<file path="src/rtl/keylock_pkg.sv">
// Shared definitions for the keypad scanner and the lock controller.
package keylock_pkg;

  localparam int unsigned KP_ROWS = 4;
  localparam int unsigned KP_COLS = 4;

  // Command key codes (4*row + col) understood by the lock controller.
  localparam logic [3:0] KEY_LOCK   = 4'd9;
  localparam logic [3:0] KEY_REPRO  = 4'd8;
  localparam logic [3:0] KEY_CANCEL = 4'd7;

  typedef enum logic [1:0] {
    StScan,
    StPressDb,
    StHeld,
    StReleaseDb
  } scan_state_e;

  // True when exactly one active-low column is asserted.
  function automatic logic col_single(logic [KP_COLS-1:0] c);
    return $countones(~c) == 1;
  endfunction

  // Index of the lowest asserted (low) column; meaningful only for a single sample.
  function automatic logic [1:0] col_index(logic [KP_COLS-1:0] c);
    logic [1:0] idx;
    idx = '0;
    for (int i = KP_COLS - 1; i >= 0; i--) begin
      if (!c[i]) idx = 2'(i);
    end
    return idx;
  endfunction

endpackage

</file>
<file path="src/rtl/keypad_sync.sv">
// Two-flop synchronizer for asynchronous level inputs, with a configurable reset value.
module keypad_sync #(
  parameter int unsigned       Width    = 4,
  parameter logic [Width-1:0] ResetVal = '1
) (
  input  logic             clk,
  input  logic             reset,
  input  logic [Width-1:0] d,
  output logic [Width-1:0] q
);

  logic [Width-1:0] meta_q;
  logic [Width-1:0] sync_q;

  // Two-stage capture; the first stage may go metastable, the second is used.
  always_ff @(posedge clk) begin
    if (reset) begin
      meta_q <= ResetVal;
      sync_q <= ResetVal;
    end else begin
      meta_q <= d;
      sync_q <= meta_q;
    end
  end

  assign q = sync_q;

endmodule

</file>
<file path="src/rtl/keypad_scanner.sv">
// 4x4 key matrix scanner: drives one row at a time, debounces press and release,
// and reports each accepted key once with a one-cycle rdy strobe.
module keypad_scanner
  import keylock_pkg::*;
#(
  parameter int unsigned SCAN_DIV     = 1000,
  parameter int unsigned DEBOUNCE_CNT = 8
) (
  input  logic               clk,
  input  logic               reset,
  output logic [KP_ROWS-1:0] row_n,
  input  logic [KP_COLS-1:0] col_n,
  output logic [3:0]         keypress,
  output logic               rdy,
  output logic               key_held
);

  localparam int unsigned SlotW = $clog2(SCAN_DIV);
  localparam int unsigned DbW   = $clog2(DEBOUNCE_CNT + 1);
  localparam int unsigned RowW  = $clog2(KP_ROWS);
  localparam int unsigned ColW  = $clog2(KP_COLS);

  localparam logic [SlotW-1:0] SlotLast = SlotW'(SCAN_DIV - 1);
  // Matching sample that brings db_cnt up to DEBOUNCE_CNT.
  localparam logic [DbW-1:0]   DbLast   = DbW'(DEBOUNCE_CNT - 1);

  logic [KP_COLS-1:0] col_s;
  logic [SlotW-1:0]   slot_q;
  scan_state_e        state_q, state_d;
  logic [RowW-1:0]    row_q, row_d;
  logic [RowW-1:0]    cand_row_q, cand_row_d;
  logic [ColW-1:0]    cand_col_q, cand_col_d;
  logic [DbW-1:0]     db_cnt_q, db_cnt_d;
  logic [3:0]         keypress_q, keypress_d;
  logic               rdy_q, rdy_d;
  logic               held_q, held_d;

  logic               sample;
  logic               is_idle;
  logic               is_single;
  logic [ColW-1:0]    low_col;

  keypad_sync #(
    .Width   (KP_COLS),
    .ResetVal({KP_COLS{1'b1}})
  ) u_col_sync (
    .clk  (clk),
    .reset(reset),
    .d    (col_n),
    .q    (col_s)
  );

  assign sample    = (slot_q == SlotLast);
  assign is_idle   = (col_s == {KP_COLS{1'b1}});
  assign is_single = col_single(col_s);
  assign low_col   = col_index(col_s);

  // Row slot timer; columns are only looked at in the last cycle so rows can settle.
  always_ff @(posedge clk) begin
    if (reset || sample) begin
      slot_q <= '0;
    end else begin
      slot_q <= slot_q + SlotW'(1);
    end
  end

  // State and datapath registers.
  always_ff @(posedge clk) begin
    if (reset) begin
      state_q    <= StScan;
      row_q      <= '0;
      cand_row_q <= '0;
      cand_col_q <= '0;
      db_cnt_q   <= '0;
      keypress_q <= '0;
      rdy_q      <= 1'b0;
      held_q     <= 1'b0;
    end else begin
      state_q    <= state_d;
      row_q      <= row_d;
      cand_row_q <= cand_row_d;
      cand_col_q <= cand_col_d;
      db_cnt_q   <= db_cnt_d;
      keypress_q <= keypress_d;
      rdy_q      <= rdy_d;
      held_q     <= held_d;
    end
  end

  // Scan/debounce decisions, taken only at the sample point of each row slot.
  always_comb begin
    state_d    = state_q;
    row_d      = row_q;
    cand_row_d = cand_row_q;
    cand_col_d = cand_col_q;
    db_cnt_d   = db_cnt_q;
    keypress_d = keypress_q;
    rdy_d      = 1'b0;
    held_d     = held_q;
    if (sample) begin
      case (state_q)
        StScan: begin
          if (is_single) begin
            cand_row_d = row_q;
            cand_col_d = low_col;
            db_cnt_d   = '0;
            state_d    = StPressDb;
          end else begin
            row_d = row_q + RowW'(1);
          end
        end
        StPressDb: begin
          if (is_single && (low_col == cand_col_q)) begin
            db_cnt_d = db_cnt_q + DbW'(1);
            if (db_cnt_q == DbLast) begin
              keypress_d = {cand_row_q, cand_col_q};
              rdy_d      = 1'b1;
              held_d     = 1'b1;
              state_d    = StHeld;
            end
          end else begin
            state_d = StScan;
            row_d   = row_q + RowW'(1);
          end
        end
        StHeld: begin
          // Extra keys keep the matrix non-idle; they never produce a new strobe.
          if (is_idle) begin
            db_cnt_d = '0;
            state_d  = StReleaseDb;
          end
        end
        StReleaseDb: begin
          if (is_idle) begin
            db_cnt_d = db_cnt_q + DbW'(1);
            if (db_cnt_q == DbLast) begin
              held_d  = 1'b0;
              row_d   = row_q + RowW'(1);
              state_d = StScan;
            end
          end else begin
            state_d = StHeld;
          end
        end
        default: state_d = StScan;
      endcase
    end
  end

  assign row_n    = ~(KP_ROWS'(1) << row_q);
  assign keypress = keypress_q;
  assign rdy      = rdy_q;
  assign key_held = held_q;

endmodule

</file>
<file path="config.mk">
export PLATFORM = ihp-sg13g2
export DESIGN_NAME = keypad_scanner
export DESIGN_NICKNAME = d
export VERILOG_FILES = /design/src/rtl/keylock_pkg.sv /design/src/rtl/keypad_sync.sv /design/src/rtl/keypad_scanner.sv
export SDC_FILE = /design/constraint.sdc
export NUM_CORES = 1
export LEC_CHECK = 0
export BUFFER_PORTS_ARGS = -buffer_cell sg13g2_buf_2
export CAP_MARGIN = 20
export CORE_ASPECT_RATIO = 0.8
export CORE_MARGIN = 24
export CORE_UTILIZATION = 35
export CTS_CLUSTER_DIAMETER = 80
export DETAILED_ROUTE_END_ITERATION = 16
export PLACE_DENSITY = 0.54
export SETUP_SLACK_MARGIN = 0.5
export SLEW_MARGIN = 20
export SYNTH_ARGS = -nofsm -noshare
export SYNTH_HDL_FRONTEND = slang
export SYNTH_HIERARCHICAL = 1
export SYNTH_SLANG_ARGS = --single-unit
</file>
<file path="constraint.sdc">
create_clock -name clk -period 1.7 [get_ports clk]
set_input_delay 0.34 -clock clk [delete_from_list [all_inputs] [get_ports clk]]
set_output_delay 0.34 -clock clk [all_outputs]
set_load 0.005 [all_outputs]
</file>
======== After elaboration in Yosys (flattened, before gate mapping) ========
Index checks and enable logic that the tools add are counted.
word-level totals
  register bits ........................... 36
  bits in latches ......................... 0
  RAM bits ................................ 0
  memory bits (read-only) ................. 0
  bits of input ports ..................... 6
  output and inout port bits .............. 10
  word-level logic and storage cells ...... 80
  memories ................................ 0
cells by class
  add/sub/neg operators ................... 6
  multiply operators ...................... 0
  div/mod/pow operators ................... 0
  order comparisons ....................... 0
  equal/unequal tests ..................... 18
  shift-type cells ........................ 1
  mux-type cells .......................... 27
  bitwise gates (word level) .............. 5
  reductions and logical operators ........ 12
operators with widths
  kind                   number
  $mux 2                 14
  $mux 4                 4
  $ne 2x2->1 const B     8
  $pmux 4 s4             1
  $reduce_and 6->1       2
  $add 10x1->10 const B  1
  $eq 10x10->1 const B   1
  $reduce_and 5->1       2
  $not 4->4              2
  $pmux 2 s4             1
  $ne 3x3->1 const B     2
  $pmux 2 s3             1
  $mux 1                 5
  $add 1x1->2            2
  $add 4x1->4 const B    1
  $eq 2x2->1 const B     2
  $eq 4x3->1 const B     1
  $eq 4x4->1 const B     1
  $reduce_and 4->1       1
  $reduce_or 4->1        1
  $shl 1x2->4 const A    1
  $add 2x2->3            1
  $eq 3x1->1 const B     1
  $not 1->1              3
  other kinds (10)       10

======== Logic depth before layout (Yosys ltp) ========
Gate-level depths: netlist of run 1.
  word-level depth ........................ 8
  gate-level depth with buffers ........... 8
  depth with buffers taken out ............ 6

======== Hierarchy ========
The synthesis of run 1 kept the hierarchy.
by module, submodules not included
  module          times used  cells each  area each (µm²)  seq. area each (µm²)
  keypad_scanner  1           186         3026.4           1371.7
  keypad_sync     1           17          471.7            391.9

======== Least setup slack after synthesis of run 1 ========
Ideal clock, no wire load.
  path type ............................... flip-flop to flip-flop
  start point ............................. register u_col_sync.sync_q[2], in the netlist u_col_sync/q[2]
  end point ............................... register db_cnt_q[0]
  setup time .............................. 122 ps
  data arrival time ....................... 1107 ps
  data required time ...................... 1578 ps
  setup slack ............................. 471 ps
  cell stages (with the launch flop) ...... 8
  path buffers ............................ 1
  period minus slack after synthesis ...... 1229 ps
  cells stage by stage .................... dfrbpq_1 > buf_16 > nand2b_1 > o21ai_1 > a221oi_1 > nand2_2 > nand3_1 > mux2_1
between the ends
  longest elaborated chain between the ends .. 7
  elaborated cells on any way between the ends .. 15
  classes of those cells .................. 2 x add/sub; 7 x eq/ne; 3 x mux; 1 x bitwise; 2 x reduce/logical
RTL lines
  what                                                                line                                      text
  from (decl)                                                         keypad_sync.sv:13                         logic [Width-1:0] sync_q;
  from (signal assigned)                                              keypad_sync.sv:19                         sync_q <= ResetVal;
  from (signal assigned)                                              keypad_sync.sv:22                         sync_q <= meta_q;
  $not 4->4 / $mux 2 (equally long branches)                          keylock_pkg.sv:21, keylock_pkg.sv:29
  $add 1x1->2 (implied by the code) / $mux 2 (equally long branches)  keylock_pkg.sv:21, keylock_pkg.sv:29
  $add 2x2->3 (implied by the code) / $mux 2 (equally long branches)  keylock_pkg.sv:21, keylock_pkg.sv:29
  $eq 3x1->1 / $eq 2x2->1 (equally long branches)                     keylock_pkg.sv:21, keypad_scanner.sv:113
  $logic_and 1x1->1                                                   keypad_scanner.sv:113                     if (is_single && (low_col == cand_col_q)) begin
  $ne 2x2->1 (no source line)                                         n/a
  $reduce_and 5->1 (no source line) (*)                               n/a
  to (signal assigned)                                                keypad_scanner.sv:83                      db_cnt_q <= db_cnt_d;
  to (decl)                                                           keypad_scanner.sv:33                      logic [DbW-1:0] db_cnt_q, db_cnt_d;
Mark *: on every way between the ends. The rest lies on a longest branch, timed or not.
A chain may end at the register's enable or synchronous reset.

======== Worst setup path after layout of run 1 ========
  start point ............................. register slot_q[7]
  end point ............................... register row_q[1]
between the ends
  longest elaborated chain between the ends .. 2
RTL lines
  what                               line                  text
  from (decl)                        keypad_scanner.sv:28  logic [SlotW-1:0] slot_q;
  from (signal assigned)             keypad_scanner.sv:63  slot_q <= slot_q + SlotW'(1);
  $eq 10x10->1                       keypad_scanner.sv:53  assign sample = (slot_q == SlotLast);
  $reduce_and 6->1 (no source line)  n/a
  to (signal assigned)               keypad_scanner.sv:80  row_q <= row_d;
  to (decl)                          keypad_scanner.sv:30  logic [RowW-1:0] row_q, row_d;
No other way between the ends.

==> results of run 1 <==
routing by layer:
layer / part of all wire / global-route usage / wire (um)
Metal2: 0.52 / 0.08617 / 2882
Metal5: 0 / 0 / 0
Metal4: 0.010 / 0 / 58
Metal3: 0.47 / 0.06711 / 2624
worst max-delay path, cell delays in order (launching register included):
cell and delay (ns):
dfrbpq_2 0.19, nand4_1 0.14, buf_1 0.10, nor4_2 0.20, buf_2 0.15, nand3_1 0.10, a21oi_2 0.08, mux2_1 0.16
registers in the layout, indices dropped and copies added, names as in the netlist:
signal / flops
rdy: 1
key_held: 1
slot_q: 10
u_col_sync/meta_q: 4
cand_row_q: 2
db_cnt_q: 4
cand_col_q: 2
row_q: 2
state_q: 2
keypress: 4
u_col_sync/q: 4
cell families after synthesis:
family | count (synthesis) | synth area share
AOI/OAI and AO/OA | 26 | 0.07106
xor gates and xnor gates | 10 | 0.04149
buffers and inverters | 19 | 0.06846
DFF | 36 | 0.5041
muxes | 7 | 0.03631
other | 2 | 0.004149
and+or+nand+nor | 103 | 0.2744
final cells by class:
type / count / area share
multi-input combinational: 146 / 0.3657
timing repair buffer: 43 / 0.09348
inverter: 10 / 0.01522
sequential: 36 / 0.4265
clock buffer: 9 / 0.03130
tie: 36 / 0.06261
clock inverter: 4 / 0.005217
repair_timing:
item / 4_1_cts / 5_1_grt
setup buffers: 12 / 7
gates resized for setup: 9 / 13
setup endpoints to repair: 16 / 19
pin swaps: 9 / 13
worst paths after layout:
path / from / endpoint / slack, ns
setup / recovery: slot_q[7] / row_q[1] / 0.47
hold / removal: col_n[0] / u_col_sync/meta_q[0] / 0.28
setup reg to reg: slot_q[7] / row_q[1] / 0.47
hold reg to reg: u_col_sync/meta_q[3] / u_col_sync/q[3] / 0.28
power groups by stage:
stage	Clock (uW)	Sequential (uW)	Combinational, uW
6_report	401	1150	60.8
5_1_grt	466	1150	70.6
4_1_cts	423	1150	58.9
3_5_place_dp	0	1160	55.0
3_3_place_gp	0	1160	54.9
2_1_floorplan	0	1160	48.3
layout by cell type (no fill, tap or decap), types with 3 or more instances in the layout:
cell type,count
tiehi,36
dfrbpq_1,27
buf_2,21
buf_1,19
nor2_1,17
nand2_1,16
a21oi_1,13
or2_1,11
inv_1,11
buf_4,10
nand2b_1,9
dfrbpq_2,9
o21ai_1,8
nand2_2,7
mux2_1,7
nand4_1,6
nand3_1,6
xnor2_1,6
and2_1,5
nor4_1,4
xor2_1,4
nor2b_1,3
nor3_2,3
nor3_1,3
stage by stage:
stage               utilization  area (um^2)  hold WS, ns
global placement         0.3904         3779       0.2699
global route             0.4310         4173       0.2485
CTS                      0.4211         4077       0.2602
floorplan                     -         3756       0.2664
detailed placement       0.3904         3779       0.2703
finish                   0.4310         4173       0.2761
==> results.yml, run 1 <==
clocking:
  root_buffer: "buf_4"
  clock_latency_ns: 0.23
  cts_tree: "built"
  cts_buffers: 9
  clkTransAtPathRegs_ns: 0.04
  hold_buffers: 0
  cts.htree.levels: 3
  clock_path_buffers: 2
  cts.sinks: 36
timing:
  setup_slack_ns: 0.4662
  hold_viol: 0
  fmax_mhz: 810.5
  skew_ns: 0.005241
  drv_slew: 0
  setup_tns_ns: 0
  min_period_ns: 1.234
  fin_crit_sh: 0.7258
  slew_headroom: 0.9165
  rsz0062_at_grt: "true"
  tightestPinTransition_ns: 0.2094
  final-setup-viol-count: 0
  fanout_violations: 0
placement:
  place_ws_ns: 0.3108
  numPortBuffers: 15
  globalplace.congestion: 0.4738
  dp.final_hpwl_um: 3887
  place_inst: 252
logic_synthesis:
  synth_top_cell_area_share: 0.5041
  yosysSeqAreaShare: 0.5041
  synthesis.area_um2: 3498
  synth_warnings: 4
  netlist_top_cells_area: "dfrbpq_1 50%, nand2_1 4.4%, nor2_1 3.9%"
  synth_seq_cells: 36
  ys_types: 34
  yosys.area.top_type: "dfrbpq_1"
  synth_flop_cell: "dfrbpq_1"
  syn-instance-count: 203
  synth_common_cells: "36 x dfrbpq_1, 21 x nand2_1, 19 x nor2_1, 15 x a21oi_1, 11 x or2_1"
  synth.most_common_cell: "dfrbpq_1"
  syn_avg_cell_area_um2: 17.23
finish:
  regArea_um2: 1780
  multi_input_area_um2: 1526
  drive_above_1_share: 0.2218
  final_nets: 288
  diodes: 0
  syn_to_final_growth_pct: 19.29
  fillers: 608
  fin_cells: 284
die:
  die_h_um: 137.4
  nWellTaps: 0
  io_pins: 16
  rows: 23
  fp.dieW_um: 159.8
  core_area_um2: 9682
  fp.dieArea_um2: 21960
  initial_core_util: 0.3613
worst_setup_path:
  crit_type: "flip-flop to flip-flop"
  start_kind: "flip-flop"
  rr_worst_depth: 7
  critPathCaptureType: "flip-flop"
  arrival_ns: 1.35
  cp_data_required_time_ns: 1.81
  crit_fanout: 4
power_and_ir_drop:
  p_seq_frac: 0.714
  total_power_uw: 1613
  power.leakage_uw: 0.3591
  ir_drop_v: 0.002567
  powerDensity_nw_per_um2: 386.5
  p_sw_uw: 244.3
  combPwrFrac: 0.038
  p_sw_frac: 0.1515
  internal-power_uw: 1368
  clkPwrFrac: 0.248
global_route:
  grt_pass1_wl_um: 9403
  grt_pass1_vias: 1609
  grt_max_degree: 9
  antenna_found_initial: 0
  track_usage: 0.03786
  grt_overflow_total: 0
route:
  vias: 1490
  ant_nets: 0
  avgRoutedWirePerCell_um: 19.60
  drtIter0Drc: 60
  first_pass_iters: 4
  avgViaCountPerCell: 5.246
  drc: 0
  drt-total-wl_um: 5565
job:
  max-cap-violations: 0
min_path:
  hold_depth: 2
  min_path_type: "input pin to flip-flop"
outcome:
  status: "finished, final reports clean"
(Power assumes the default switching activity.)
==> inputs of run 2 (changes only) <==
- PLACE_DENSITY: 0.54 -> 0.56
- clock period: 1.7 -> 1 ns (I/O delays scaled with it)
==> results.yml, run 2 (synthesized netlist as in run 1, its figures left out) <==
route:
  wl_metal4_um: 89
  avgViaCountPerCell: 4.970
  avgRoutedWirePerCell_um: 18.62
  top_layer: "Metal4"
  metal3_length_um: 2703
  vias: 1680
  drt-total-wl_um: 6293
  drc: 0
  drtIter0Drc: 68
  first_pass_iters: 4
  wirelength_metal2_um: 3501
  ant_nets: 0
placement:
  numPortBuffers: 15
  globalplace.congestion: 0.4734
  dp.final_hpwl_um: 4339
  placed_area_um2: 4238
timing:
  fin_crit_sh: 1.193
  fmax_mhz: 838.0
  tightestPinTransition_ns: 0.1899
  min_period_ns: 1.193
  fanout_violations: 0
  skew_ns: 0.007895
  holdWs_ns: 0.1279
  setup_slack_ns: -0.1933
  rsz0062_at_grt: "true"
  drv_slew: 0
  slew_headroom: 0.9242
  hold_viol: 0
  final-setup-viol-count: 24
power_and_ir_drop:
  powerDensity_nw_per_um2: 587.5
  power.leakage_uw: 0.3279
  ir_drop_v: 0.003219
global_route:
  grt_pass1_wl_um: 10150
  antenna_found_initial: 0
  grt_pass1_vias: 1793
  grt_max_degree: 9
  track_usage: 0.04089
  grt_overflow_total: 0
clocking:
  clock_path_buffers: 2
  root_buffer: "buf_4"
  cts.htree.levels: 3
  clock_latency_ns: 0.24
  cts_buffers: 9
  cts.sinks: 36
  cts_tree: "built"
  clkTransAtPathRegs_ns: 0.04
  hold_buffers: 0
worst_setup_path:
  reg2reg_slack_ns: -0.19
  crit_type: "flip-flop to flip-flop"
  r2r_start: "slot_q[8]"
  start_kind: "flip-flop"
  crit_path_start: "slot_q[8]"
  critPathCaptureType: "flip-flop"
  cp_data_required_time_ns: 1.11
  arrival_ns: 1.30
  crit_fanout: 8
die:
  fp.dieW_um: 159.8
  core_area_um2: 9682
  rows: 23
  die_h_um: 137.4
  nWellTaps: 0
  io_pins: 16
  fp.dieArea_um2: 21960
  initial_core_util: 0.3613
finish:
  layout_commonest_cell: "buf_1"
  diodes: 0
  largest_reg_flops: 10
  syn_to_final_growth_pct: 37.45
  final_cell_mix: "56 x buf_1, 36 x tiehi, 29 x buf_2, 20 x dfrbpq_1, 16 x dfrbpq_2"
  regMostFlops: "slot_q"
  fillers: 586
  drive_above_1_share: 0.3077
  final_nets: 340
  finalInstanceArea_um2: 4808
  finish.utilization: 0.4966
outcome:
  status: "complete, but fails checks"
  failed_checks: "negative setup slack"
job:
  max-cap-violations: 0
min_path:
  min_path_type: "input pin to flip-flop"
  hp-start: "col_n[0]"
## run 2: layout make-up
cell class	instances	area [um^2]	share of cell area
clock buffers	11	145.2	0.03019
clock inverters	4	21.77	0.004528
inverters	10	63.50	0.01321
multi-input cells	146	1613	0.3355
flip-flops and latches	36	1793	0.3728
tie cells	36	261.3	0.05434
repair buffers	95	910.8	0.1894
## run 2: path summary, 6_finish.rpt
check | cells past startpoint | endpoint
max reg2reg | 7 | keypress[0]
max | 7 | keypress[0]
min | 2 | u_col_sync/meta_q[0]
min reg2reg | 1 | u_col_sync/q[3]
## run 2: where the power goes
group / internal [uW] / switching, uW
Combinational: 68.9 / 75.4
Sequential: 1950 / 12.0
Clock: 364 / 357
## run 2: repair_timing
item,in CTS,in global routing
endpoints found under the setup margin,38,37
pin swaps,11,19
setup buffers,14,7
resized for setup,21,30
## run 2: metal layers
layer,up-vias,global-route usage
Metal2,718,0.1020
Metal5,-,0
Metal3,19,0.06554
Metal1,943,-
Metal4,0,0
## run 2: metrics by stage
step                      std cells  TNS [ns]  setup slack (ns)  total power (uW)
final                           338    -3.328           -0.1933              2825
after global routing            338    -5.003           -0.2876              2955
after CTS                       331    -2.337           -0.1655              2844
after detailed placement        302    -3.040           -0.2097              2095
after global placement          302    -2.549           -0.1817              2094
after floorplan                 237    -2.605           -0.2097              2075
## run 2: worst max-delay path: stages (launching register included)
cell	delay, ns
dfrbpq_1	0.19
nand4_1	0.11
buf_2	0.10
or4_1	0.20
nor4_2	0.17
buf_4	0.16
nand2_1	0.07
a21oi_2	0.08
==> inputs of run 3 (changes only) <==
- CORE_MARGIN: 24 -> not set
- SETUP_SLACK_MARGIN: 0.5 -> 0.2
==> results.yml, run 3 (synthesized netlist as in run 1, its figures left out) <==
die:
  initial_core_util: 0.3613
  rows: 23
  fp.dieArea_um2: 18260
  io_pins: 16
  fp.dieW_um: 146.8
  nWellTaps: 0
  die_h_um: 124.4
  core_area_um2: 9682
power_and_ir_drop:
  powerDensity_nw_per_um2: 610.6
  ir_drop_v: 0.005286
  power.leakage_uw: 0.3319
worst_setup_path:
  path_common_cell: "nor4_2"
  cpPeakStageDelay_ns: 0.22
  crit_type: "flip-flop to flip-flop"
  cp_data_required_time_ns: 1.11
  start_kind: "flip-flop"
  r2r_start: "u_col_sync/q[2]"
  crit_path_cell_trace: "nand3_1, nor4_2, a221oi_1, buf_2, nor4_2, buf_8, nand2b_1, a21oi_2"
  regToRegEndpoint: "keypress[3]"
  critical-path-slowest-cell: "dfrbpq_2"
  arrival_ns: 1.30
  rr_worst_depth: 8
  reg2reg_slack_ns: -0.19
  crit_fanout: 8
  critPathCaptureType: "flip-flop"
clocking:
  hold_buffers: 0
  clock_latency_ns: 0.22
  clkTransAtPathRegs_ns: 0.04
  cts_buffers: 9
  cts.htree.levels: 3
  clock_path_buffers: 2
  cts_tree: "built"
  root_buffer: "buf_4"
  cts.sinks: 36
route:
  metal3_length_um: 2542
  wirelength_metal2_um: 3097
  ant_nets: 0
  wl_metal4_um: 151
  avgViaCountPerCell: 4.933
  avgRoutedWirePerCell_um: 17.73
  top_layer: "Metal5"
  drtIter0Drc: 52
  drt-total-wl_um: 5817
  first_pass_iters: 4
  vias: 1618
  drc: 0
global_route:
  grt_pass1_vias: 1636
  antenna_found_initial: 0
  grt_max_degree: 9
  grt_pass1_wl_um: 9388
  grt_overflow_total: 0
  track_usage: 0.04628
min_path:
  hold_depth: 2
  holdPathEnd: "u_col_sync/meta_q[1]"
  hp-start: "col_n[1]"
  min_path_type: "input pin to flip-flop"
timing:
  min_period_ns: 1.195
  final-setup-viol-count: 23
  fanout_violations: 0
  skew_ns: 0.006912
  drv_slew: 0
  holdWs_ns: 0.1381
  setup_slack_ns: -0.1949
  rsz0062_at_grt: "true"
  hold_viol: 0
  setup_tns_ns: -2.969
  slew_headroom: 0.9217
  tightestPinTransition_ns: 0.1962
  fmax_mhz: 836.9
  fin_crit_sh: 1.195
finish:
  largest_reg_flops: 10
  syn_to_final_growth_pct: 31.69
  regMostFlops: "slot_q"
  final_cell_mix: "56 x buf_1, 36 x tiehi, 26 x buf_2, 23 x dfrbpq_1, 14 x nand2_1"
  drive_above_1_share: 0.2622
  fin_cells: 328
  final_nets: 329
  layout_commonest_cell: "buf_1"
  diodes: 0
outcome:
  failed_checks: "negative setup slack"
  status: "complete, but fails checks"
placement:
  dp.final_hpwl_um: 4193
  numPortBuffers: 15
  globalplace.congestion: 0.4590
  place_inst: 296
job:
  max-cap-violations: 0
## run 3: changes by cell type in the layout (fill, tap and decap cells not counted), sizes merged
cell / change
buf: -10
## run 3: area by class of cell
class / instances / area [um^2]
Fill cell: 611 / 5075
Sequential cell: 36 / 1787
Multi-Input combinational cell: 146 / 1591
Timing Repair Buffer: 84 / 729.4
Tie cell: 36 / 261.3
Clock buffer: 12 / 152.4
Inverter: 10 / 63.50
Clock inverter: 4 / 21.77
## run 3: metrics by stage
stage                     setup slack (ns)  total power (uW)  instance area (um^2)    util
after CTS                          -0.1951              2841                  4491  0.4638
after detailed placement           -0.2388              2092                  4162  0.4299
final                              -0.1949              2813                  4607  0.4758
after global placement             -0.2054              2092                  4162  0.4299
after global routing               -0.2722              2931                  4607  0.4758
after floorplan                    -0.2098              2059                  3801       -
## run 3: where the power goes
group          internal, uW  total, uW  switching [uW]
Clock                   375        719             344
Sequential             1950       1960            10.9
Combinational          61.6        136            74.0
Total                  2380       2810             429
## run 3: worst max-delay path by stage
stage	from	to	cells past startpoint
4_1_cts	u_col_sync/q[2]	keypress[3]	8
5_1_grt	u_col_sync/q[2]	keypress[1]	8
2_1_floorplan	u_col_sync/q[2]	row_q[0]	7
6_report	u_col_sync/q[2]	keypress[3]	8
3_3_place_gp	u_col_sync/q[1]	keypress[2]	8
3_5_place_dp	u_col_sync/q[1]	keypress[3]	8
## run 3: layer usage
layer   vias to the layer above  global-route usage
Metal1                      921                   -
Metal3                       26             0.07466
Metal5                        -                   0
Metal2                      668              0.1152
Metal4                        3                   0
## run 3: repair_timing
action                     in CTS  in global routing
setup buffers                   9                  7
pin swaps                      16                 18
setup endpoints to repair      29                 29
resized for setup              21                 14
## run 3: worst max-delay path, delay by kind of cell, from the launching register on
kind | cells | cell delay [ns]
AOI/OAI and AO/OA | 2 | 0.12
buffers and inverters | 2 | 0.25
DFF | 1 | 0.22
and+or+nand+nor | 4 | 0.47
